--- src/rtl/instruction_decode_pkg.sv ---
// LEGv8 decode constants: opcodes, ALUSrc/ALUOp encodings and the ID/EX control bundle.
package instruction_decode_pkg;

  localparam int XLEN_DEF     = 64;
  localparam int ZERO_REG_DEF = 31;

  localparam logic [10:0] OP_ADD  = 11'b10001011000;
  localparam logic [10:0] OP_SUB  = 11'b11001011000;
  localparam logic [10:0] OP_AND  = 11'b10001010000;
  localparam logic [10:0] OP_ORR  = 11'b10101010000;
  localparam logic [10:0] OP_LDUR = 11'b11111000010;
  localparam logic [10:0] OP_STUR = 11'b11111000000;
  localparam logic [9:0]  OP_ADDI = 10'b1001000100;
  localparam logic [9:0]  OP_SUBI = 10'b1101000100;
  localparam logic [7:0]  OP_CBZ  = 8'b10110100;
  localparam logic [7:0]  OP_CBNZ = 8'b10110101;
  localparam logic [5:0]  OP_B    = 6'b000101;

  localparam logic [1:0] ALUSRC_REG = 2'b00;
  localparam logic [1:0] ALUSRC_SEXT = 2'b01;
  localparam logic [1:0] ALUSRC_IMM12 = 2'b10;

  localparam logic [1:0] ALUOP_ADD = 2'b00;
  localparam logic [1:0] ALUOP_PASSB = 2'b01;
  localparam logic [1:0] ALUOP_RTYPE = 2'b10;

  typedef struct packed {
    logic       b;
    logic       bz;
    logic       bnz;
    logic       mem_write;
    logic       mem_read;
    logic       mem_to_reg;
    logic       reg_write;
    logic [1:0] alusrc;
    logic [1:0] aluop;
  } ctrl_t;

endpackage

--- src/rtl/instruction_decode_register_file.sv ---
// 32-entry register file, 2 async read ports with XZR and same-cycle writeback bypass.
// Reads are combinational; the write lands on the rising edge.
module register_file
  import instruction_decode_pkg::*;
#(
  parameter int XLEN     = XLEN_DEF,
  parameter int ZERO_REG = ZERO_REG_DEF
) (
  input  logic            clk,
  input  logic            rst_n,
  input  logic [4:0]      rd_addr1,
  input  logic [4:0]      rd_addr2,
  output logic [XLEN-1:0] rd_data1,
  output logic [XLEN-1:0] rd_data2,
  input  logic            wr_en,
  input  logic [4:0]      wr_addr,
  input  logic [XLEN-1:0] wr_data
);

  logic [XLEN-1:0] mem [0:31];
  logic            wr_ok;

  assign wr_ok = wr_en && (wr_addr != 5'(ZERO_REG));

  always_ff @(posedge clk or negedge rst_n) begin
    if (!rst_n) begin
      for (int i = 0; i < 32; i++) mem[i] <= '0;
    end else if (wr_ok) begin
      mem[wr_addr] <= wr_data;
    end
  end

  // Bypass lets the instruction in ID see a value retiring this very cycle.
  always_comb begin
    rd_data1 = mem[rd_addr1];
    rd_data2 = mem[rd_addr2];
    if (wr_ok && wr_addr == rd_addr1) rd_data1 = wr_data;
    if (wr_ok && wr_addr == rd_addr2) rd_data2 = wr_data;
    if (rd_addr1 == 5'(ZERO_REG)) rd_data1 = '0;
    if (rd_addr2 == 5'(ZERO_REG)) rd_data2 = '0;
  end

endmodule

--- src/rtl/instruction_decode.sv ---
// LEGv8 ID stage + ID/EX register: 1-cycle latency; load-use stall and branch flush
// both load a bubble (flush > stall > illegal > normal).
module instruction_decode
  import instruction_decode_pkg::*;
#(
  parameter int XLEN     = XLEN_DEF,
  parameter int ZERO_REG = ZERO_REG_DEF
) (
  input  logic            clk,
  input  logic            rst_n,
  input  logic            if_valid,
  input  logic [XLEN-1:0] if_pc,
  input  logic [31:0]     if_instr,
  input  logic            wb_reg_write,
  input  logic [4:0]      wb_rd,
  input  logic [XLEN-1:0] wb_data,
  input  logic            flush,
  output logic            stall,
  output logic            illegal,
  output logic            ex_valid,
  output logic [XLEN-1:0] ex_address,
  output logic [31:0]     ex_instruction,
  output logic [XLEN-1:0] ex_sign_ext,
  output logic [XLEN-1:0] ex_data1,
  output logic [XLEN-1:0] ex_data2,
  output logic [1:0]      ex_alusrc,
  output logic [1:0]      ex_aluop,
  output logic            ex_b,
  output logic            ex_bz,
  output logic            ex_bnz,
  output logic            ex_mem_write,
  output logic            ex_mem_read,
  output logic            ex_mem_to_reg,
  output logic            ex_reg_write
);

  ctrl_t           ctrl, ex_ctrl;
  logic            legal, uses_rn, uses_reg2, reads_regs;
  logic [4:0]      rn, reg2;
  logic [XLEN-1:0] imm, rdata1, rdata2;
  logic [10:0]     op11;
  logic            load_real, hazard;

  assign rn   = if_instr[9:5];
  assign op11 = if_instr[31:21];

  always_comb begin
    ctrl       = '0;
    legal      = 1'b0;
    uses_rn    = 1'b0;
    uses_reg2  = 1'b0;
    reads_regs = 1'b1;
    imm        = '0;
    reg2       = if_instr[20:16];
    if (op11 == OP_ADD || op11 == OP_SUB || op11 == OP_AND || op11 == OP_ORR) begin
      legal = 1'b1; uses_rn = 1'b1; uses_reg2 = 1'b1;
      ctrl.alusrc = ALUSRC_REG; ctrl.aluop = ALUOP_RTYPE; ctrl.reg_write = 1'b1;
    end else if (op11 == OP_LDUR || op11 == OP_STUR) begin
      legal = 1'b1; uses_rn = 1'b1;
      imm = {{(XLEN-9){if_instr[20]}}, if_instr[20:12]};
      ctrl.alusrc = ALUSRC_SEXT; ctrl.aluop = ALUOP_ADD;
      if (op11 == OP_LDUR) begin
        ctrl.mem_read = 1'b1; ctrl.mem_to_reg = 1'b1; ctrl.reg_write = 1'b1;
      end else begin
        reg2 = if_instr[4:0]; uses_reg2 = 1'b1; ctrl.mem_write = 1'b1;
      end
    end else if (if_instr[31:22] == OP_ADDI || if_instr[31:22] == OP_SUBI) begin
      legal = 1'b1; uses_rn = 1'b1;
      imm = {{(XLEN-12){1'b0}}, if_instr[21:10]};
      ctrl.alusrc = ALUSRC_IMM12; ctrl.aluop = ALUOP_RTYPE; ctrl.reg_write = 1'b1;
    end else if (if_instr[31:24] == OP_CBZ || if_instr[31:24] == OP_CBNZ) begin
      legal = 1'b1; uses_reg2 = 1'b1; reg2 = if_instr[4:0];
      imm = {{(XLEN-19){if_instr[23]}}, if_instr[23:5]};
      ctrl.alusrc = ALUSRC_REG; ctrl.aluop = ALUOP_PASSB;
      ctrl.bz  = (if_instr[31:24] == OP_CBZ);
      ctrl.bnz = (if_instr[31:24] == OP_CBNZ);
    end else if (if_instr[31:26] == OP_B) begin
      legal = 1'b1; reads_regs = 1'b0;
      imm = {{(XLEN-26){if_instr[25]}}, if_instr[25:0]};
      ctrl.b = 1'b1;
    end
  end

  register_file #(.XLEN(XLEN), .ZERO_REG(ZERO_REG)) u_rf (
    .clk      (clk),
    .rst_n    (rst_n),
    .rd_addr1 (rn),
    .rd_addr2 (reg2),
    .rd_data1 (rdata1),
    .rd_data2 (rdata2),
    .wr_en    (wb_reg_write),
    .wr_addr  (wb_rd),
    .wr_data  (wb_data)
  );

  // Only sources the ID instruction really consumes can create a load-use hazard.
  assign hazard = if_valid && ex_valid && ex_ctrl.mem_read &&
                  (ex_instruction[4:0] != 5'(ZERO_REG)) &&
                  ((uses_rn && rn == ex_instruction[4:0]) ||
                   (uses_reg2 && reg2 == ex_instruction[4:0]));
  assign stall     = hazard && !flush;
  assign load_real = if_valid && legal && !flush && !stall;

  always_ff @(posedge clk or negedge rst_n) begin
    if (!rst_n) begin
      ex_valid       <= 1'b0;
      ex_ctrl        <= '0;
      ex_address     <= '0;
      ex_instruction <= '0;
      ex_sign_ext    <= '0;
      ex_data1       <= '0;
      ex_data2       <= '0;
      illegal        <= 1'b0;
    end else begin
      illegal <= if_valid && !legal && !flush;
      if (load_real) begin
        ex_valid       <= 1'b1;
        ex_ctrl        <= ctrl;
        ex_address     <= if_pc;
        ex_instruction <= if_instr;
        ex_sign_ext    <= imm;
        ex_data1       <= reads_regs ? rdata1 : '0;
        ex_data2       <= reads_regs ? rdata2 : '0;
      end else begin
        ex_valid       <= 1'b0;
        ex_ctrl        <= '0;
        ex_address     <= '0;
        ex_instruction <= '0;
        ex_sign_ext    <= '0;
        ex_data1       <= '0;
        ex_data2       <= '0;
      end
    end
  end

  assign ex_b          = ex_ctrl.b;
  assign ex_bz         = ex_ctrl.bz;
  assign ex_bnz        = ex_ctrl.bnz;
  assign ex_mem_write  = ex_ctrl.mem_write;
  assign ex_mem_read   = ex_ctrl.mem_read;
  assign ex_mem_to_reg = ex_ctrl.mem_to_reg;
  assign ex_reg_write  = ex_ctrl.reg_write;
  assign ex_alusrc     = ex_ctrl.alusrc;
  assign ex_aluop      = ex_ctrl.aluop;

endmodule

--- config.mk ---
export PLATFORM = asap7
export DESIGN_NAME = instruction_decode
export DESIGN_NICKNAME = d
export VERILOG_FILES = /design/src/rtl/instruction_decode_pkg.sv /design/src/rtl/instruction_decode_register_file.sv /design/src/rtl/instruction_decode.sv
export SDC_FILE = /design/constraint.sdc
export NUM_CORES = 2
export LEC_CHECK = 0
export ABC_AREA = 1
export BUFFER_PORTS_ARGS = -buffer_cell BUFx2_ASAP7_75t_R
export CORE_ASPECT_RATIO = 2
export CORE_MARGIN = 1
export CORE_UTILIZATION = 68
export CORNER = BC
export DETAILED_ROUTE_END_ITERATION = 10
export HOLD_SLACK_MARGIN = 5.0
export PLACE_DENSITY = 0.89
export SYNTH_ARGS = -nofsm -noshare
export SYNTH_HDL_FRONTEND = slang
export SYNTH_SLANG_ARGS = --single-unit
--- constraint.sdc ---
# times in ps, capacitances in fF
create_clock -name clk -period 690 [get_ports clk]
set_clock_uncertainty 10 [all_clocks]
set_input_delay 34.5 -clock clk [delete_from_list [all_inputs] [get_ports clk]]
set_output_delay 34.5 -clock clk [all_outputs]
set_load 10 [all_outputs]
* Yosys cells after proc, flatten, opt, wreduce, memory -nomap -nowiden
Index checks and enable logic that the tools add are counted.
** Storage, ports and cells
- Bits in registers :: 2349
- Word-level logic and storage cells :: 161
** Operators by class
- Order comparisons :: 4
- Eq/ne operators :: 19
- Muxes and demuxes :: 61
- Bitwise gates (word level) :: 3
- Reductions and logical operators :: 26
** Operator list (number)
- $bwmux 2048 :: 1
- $mux 64 :: 20
- $bmux 64 s5 :: 2
- $demux 64 s5 :: 1
- $eq 11x11->1 const B :: 6
- $mux 5 :: 7
- $mux 32 :: 1
- $mux 1 :: 21
- $eq 10x10->1 const B :: 2
- $eq 5x5->1 :: 4
- $ge 6x6->1 const B :: 3
- $not 5->6 :: 3
- $eq 8x8->1 const B :: 2
- $logic_and 1x1->1 :: 16
- $mux 3 :: 4
- $mux 11 :: 1
- $eq 5x5->1 const B :: 2
- $ne 5x5->1 const B :: 2
- $logic_or 1x1->1 :: 7
- $eq 6x3->1 const B :: 1
- $lt 6x1->1 const B :: 1
- $mux 6 :: 1
- $mux 4 :: 1
- $logic_not 1->1 :: 3
- $mux 2 :: 1

* Depth between registers and ports, before layout
- Depth after elaboration :: 14
- Depth in mapped cells :: 20
- Depth with buffers taken out :: 16

* By module
Synthesis repeated with hierarchy kept, for this count alone.
** Second synthesis, totals
- Cell total of the unflattened synthesis :: 16718
- Area, all modules :: 2185.979 µm²
** By module, submodules not included
- register_file :: times used 1, cells an instance 15647, area each 2017.449 µm², sequential area each 752.095 µm²
- instruction_decode :: times used 1, cells an instance 1071, area each 168.530 µm², sequential area each 99.319 µm²

* Least setup slack after synthesis
No wires, ideal clock.
- Path kind :: input-to-output
- From :: in if_instr[28]
- To :: out stall
- Data arrival time :: 328.2 ps
- Required time :: 645.5 ps
- Setup slack :: 317.3 ps
- Stages :: 13
- Buffers on the path :: 4
- Cell sequence :: BUFx2 NAND3x1 NOR2x2 NAND2x2 INVx3 AOI21x1 NOR2x1 BUFx2 BUFx2 BUFx2 AO22x1 OR5x1 AOI21x1
** Between the ends
- Longest elaborated chain between the ends :: 11
- Elaborated cells between the ends (all ways) :: 35
** RTL lines
- start: declaration :: line instruction_decode.sv:13 : input logic [31:0] if_instr,
- $eq 8x8->1 :: line instruction_decode.sv:71 : end else if (if_instr[31:24] == OP_CBZ || if_instr[31:24] == OP_CBNZ) begin
- $logic_or 1x1->1 :: line instruction_decode.sv:71
- $mux 5 :: line instruction_decode.sv:71
- $mux 5 :: line instruction_decode.sv:67 : end else if (if_instr[31:22] == OP_ADDI || if_instr[31:22] == OP_SUBI) begin
- $mux 5 :: line instruction_decode.sv:58 : end else if (op11 == OP_LDUR || op11 == OP_STUR) begin
- $mux 5 :: line instruction_decode.sv:55 : if (op11 == OP_ADD || op11 == OP_SUB || op11 == OP_AND || op11 == OP_ORR) begin
- $eq 5x5->1 :: line instruction_decode.sv:100 : (uses_reg2 && reg2 == ex_instruction[4:0]));
- $logic_and 1x1->1 :: line instruction_decode.sv:100
- $logic_or 1x1->1 * :: line instruction_decode.sv:99 : ((uses_rn && rn == ex_instruction[4:0]) ||
- $logic_and 1x1->1 * :: line instruction_decode.sv:98 : (ex_instruction[4:0] != 5'(ZERO_REG)) &&
- $logic_and 1x1->1 * :: line instruction_decode.sv:101 : assign stall = hazard && !flush;
- end: declaration :: line instruction_decode.sv:18 : output logic stall,
Mark *: on every way between the ends. The rest lies on a longest branch, timed or not.

* Worst setup path after layout
- From :: in if_instr[31]
- To :: out stall
The elaborated chain is that of the path after synthesis.

==> results_dict.tcl <==
set metrics [dict create \
    fin_crit_ps 636 \
    maxCapViolCount 1 \
    critPathMaxFanout 60 \
    r2r_start "ex_instruction[2]" \
    drtIter0Drc 6886 \
    worstPathRequired_ps 646 \
    path_delay_family "buffers and inverters" \
    post-cts-setup-buffers 0 \
    grt_pass1_wl_um 103000 \
    final_nets 20500 \
    ys.flop_type "DFFASRHQNx1" \
    initial_core_util_pct 68.2 \
    clockBufferDepth 3 \
    rsz0062_at_grt "false" \
    ys_seq_area_share_pct 39.3 \
    die_h_um 81.8 \
    critPathLaunch "if_instr[31]" \
    placementRows 295 \
    ys_async_sr_fraction_pct 100 \
    switching_power_mw 5.22 \
    synthTopCellsByCount "AO21x1 (4117), NOR2x1 (2269), NAND2x1 (2260)" \
    p_clk_share_pct 28.1 \
    top_layer "M7" \
    ys_ff_latch 2246 \
    clock-sinks 2246 \
    crit_chain "BUFx2 > BUFx2 > BUFx2 > BUFx2 > BUFx2 > BUFx2 > BUFx2 > AND2x2 > BUFx2 > NAND2x1 > NOR2x2 > NAND2x2 > INVx3 > OAI21x1 > NAND2x2 > BUFx3 > BUFx6f > AO22x1 > OR5x1 > AOI21x1 > BUFx2" \
    max_stage_delay_ps 57 \
    tightest_slew_ps 559 \
    boundaryPins 472 \
    htree_levels 3 \
    critPathBufInv 12 \
    cts_tree "built" \
    postRouteAntennaNets 0 \
    fmaxAchievable_mhz 1570 \
    crit_type "in -> out" \
    gr-usage-all-layers_pct 24.8 \
    m2_length_um 14000 \
    synth.distinct_cells 39 \
    postSynthAreaPerCell_um2 0.124 \
    areaGrowthSynthToFinish_pct 10.9 \
    violations "capacitance limit, slew limit" \
    io_buffers 471 \
    slew_violations 340 \
    dp_hpwl_um 40600 \
    drive_gt1_share_pct 15.2 \
    core-area_um2 3170 \
    synth_largest_area_cell "DFFASRHQNx1" \
    wl_um 75000 \
    syn-instance-count 17400 \
    cp-end-kind "output port" \
    finalCritPeriodShare_pct 92.2 \
    hold_start "wb_data[24]" \
    dieArea_um2 3430 \
    cpMostUsedCell "BUFx2" \
    hold_path_class "in -> reg" \
    wl_m3_um 36500 \
    peakVddDrop_v 0.00452 \
    finalWorstSetupSlack_ps 54.1 \
    grt_overflow 0 \
    p_per_area_nw_per_um2 6000 \
    clk_latency_ps 114 \
    wl_per_cell_um 3.54 \
    cts_inserted_buffers 98 \
    dr.pass1.iters 6 \
    finalSetupTns_ps 0 \
    sequentialPowerShare_pct 39.3 \
    slew_headroom_pct -74.7 \
    yosysWarnings 1 \
    routed_via_density 8.86 \
    p_leak_nw 1140 \
    vias 188000 \
    wl_m4_um 17200 \
    start_kind "input port" \
    status "finished, violations left" \
    grt_pass1_vias 165000 \
    sw_frac_of_total_pct 36.2 \
    arrival_ps 591 \
    die-width_um 41.9 \
    holdBufCountCts 1382 \
    synth_area_um2 2160 \
    clkTransAtPathRegs_ps 16 \
    place_congestion 0.632 \
    drcViolationCount 0 \
    cp_slowest_cell "AO22x1" \
    grt_max_degree 116 \
    dp_slack_ps 165 \
    cts-root-buf "BUFx16f" \
    p_int_mw 9.19 \
    antenna_cells 0 \
    hold_viol 0 \
    setup_viol 0 \
    synth_top_area_share_pct 39.3 \
    synth_area_leaders "DFFASRHQNx1 (39%), AO21x1 (17%), NOR2x1 (9.2%)" \
    yosysMostFrequentCell "AO21x1" \
    pwr-share-comb_pct 32.6 \
]
## cells in the final DEF, fill, tap and decap left out, types with 6 or more instances in the layout
master       count
NOR2x2           9
AND3x1          59
INVx3           20
OA21x2         381
NAND2x2         29
AO32x1         212
OA211x2          9
BUFx2         1856
NOR3x1          11
AND4x1          55
NAND2x1       2234
AO22x1          10
OAI22x1         41
DFFASRHQNx1   2246
NOR2x1        2262
AO21x1        4117
BUFx8           19
BUFx24         101
TIEHIx1       2246
AOI21x1        930
INVx5           14
AND2x2         165
NAND3x1        185
BUFx3          248
XOR2x2          14
AOI22x1          6
BUFx6f         143
AOI211x1        52
BUFx12           9
AO221x1          8
NOR3x2          41
OAI21x1        602
AOI221x1        45
INVx2            6
INVx4            9
INVx1         2024
## worst reg2reg max path: cells and delay by family (launching register included)
| family | cells | stage delay, ps |
|---|---|---|
| buffers and inverters | 5 | 105 |
| and+or+nand+nor | 4 | 218 |
| AOI/OAI and AO/OA | 1 | 29 |
| DFF | 1 | 58 |
## layer usage
layer  track usage, %  vias up
M1                  -    59800
M2               46.9    94300
M3               51.7    27700
M4               10.8     5290
M5               12.4      557
M6              0.295      148
M7              0.645        -
## power groups by stage
stage / combinational, mW / clock, mW / sequential (mW)
global placement: 4.20 / 0 / 5.70
finish: 4.69 / 4.05 / 5.66
detailed placement: 4.24 / 0 / 5.72
CTS: 4.47 / 3.97 / 5.63
global route: 4.78 / 4.10 / 5.68
floorplan: 3.72 / 0 / 5.63
## registers in the layout, indices dropped and copies added (netlist names)
register and cells:
u_rf.mem 1984, ex_address 64, ex_data1 64, ex_data2 64, ex_instruction 32, ex_sign_ext 26
ex_aluop 2, ex_alusrc 2, ex_b 1, ex_bnz 1, ex_bz 1, ex_mem_read 1
ex_mem_write 1, ex_reg_write 1, ex_valid 1, illegal 1
## area by class of cell
class	instances	area, µm²
Tie cell	2246	98.2
Timing Repair Buffer	2247	179
Clock inverter	46	6.66
Clock buffer	134	49.4
Tap cell	738	21.5
Sequential cell	2246	851
Fill cell	13200	774
Inverter	2039	89.5
Multi-Input combinational cell	11500	1100
## cell families (layout without fill, tap and decap cells)
group           Yosys count  after routing  synth area share [%]
xor+xnor                 17             17                 0.126
simple gates           5070           5070                  21.6
flops                  2246           2246                  39.3
other cells               1           2246               0.00202
buf+inv                3669           4466                  9.77
compound gates         6413           6413                  29.2
## stage by stage
stage          total power [mW]  cells  hold WS (ps)  instance area (µm²)  util, %
3_3_place_gp               9.90  19600          34.0                 2240     70.6
6_report                   14.4  21200          22.5                 2400     75.6
4_1_cts                    14.1  21200          5.00                 2400     75.6
3_5_place_dp               9.96  19600          34.8                 2240     70.6
5_1_grt                    14.6  21200          16.7                 2400     75.6
2_1_floorplan              9.35  19700          7.60                 2260        -
## final timing paths
check	to	slack, ps	cells past startpoint
min	u_rf.mem[88]	23	9
max in group asynchronous	u_rf.mem[318]	409	9
min in group asynchronous	u_rf.mem[728]	25	7
max reg2reg	ex_address[44]	274	10
min reg2reg	u_rf.mem[1988]	42	2
max	stall	54	21
(Power assumes the default switching activity.)
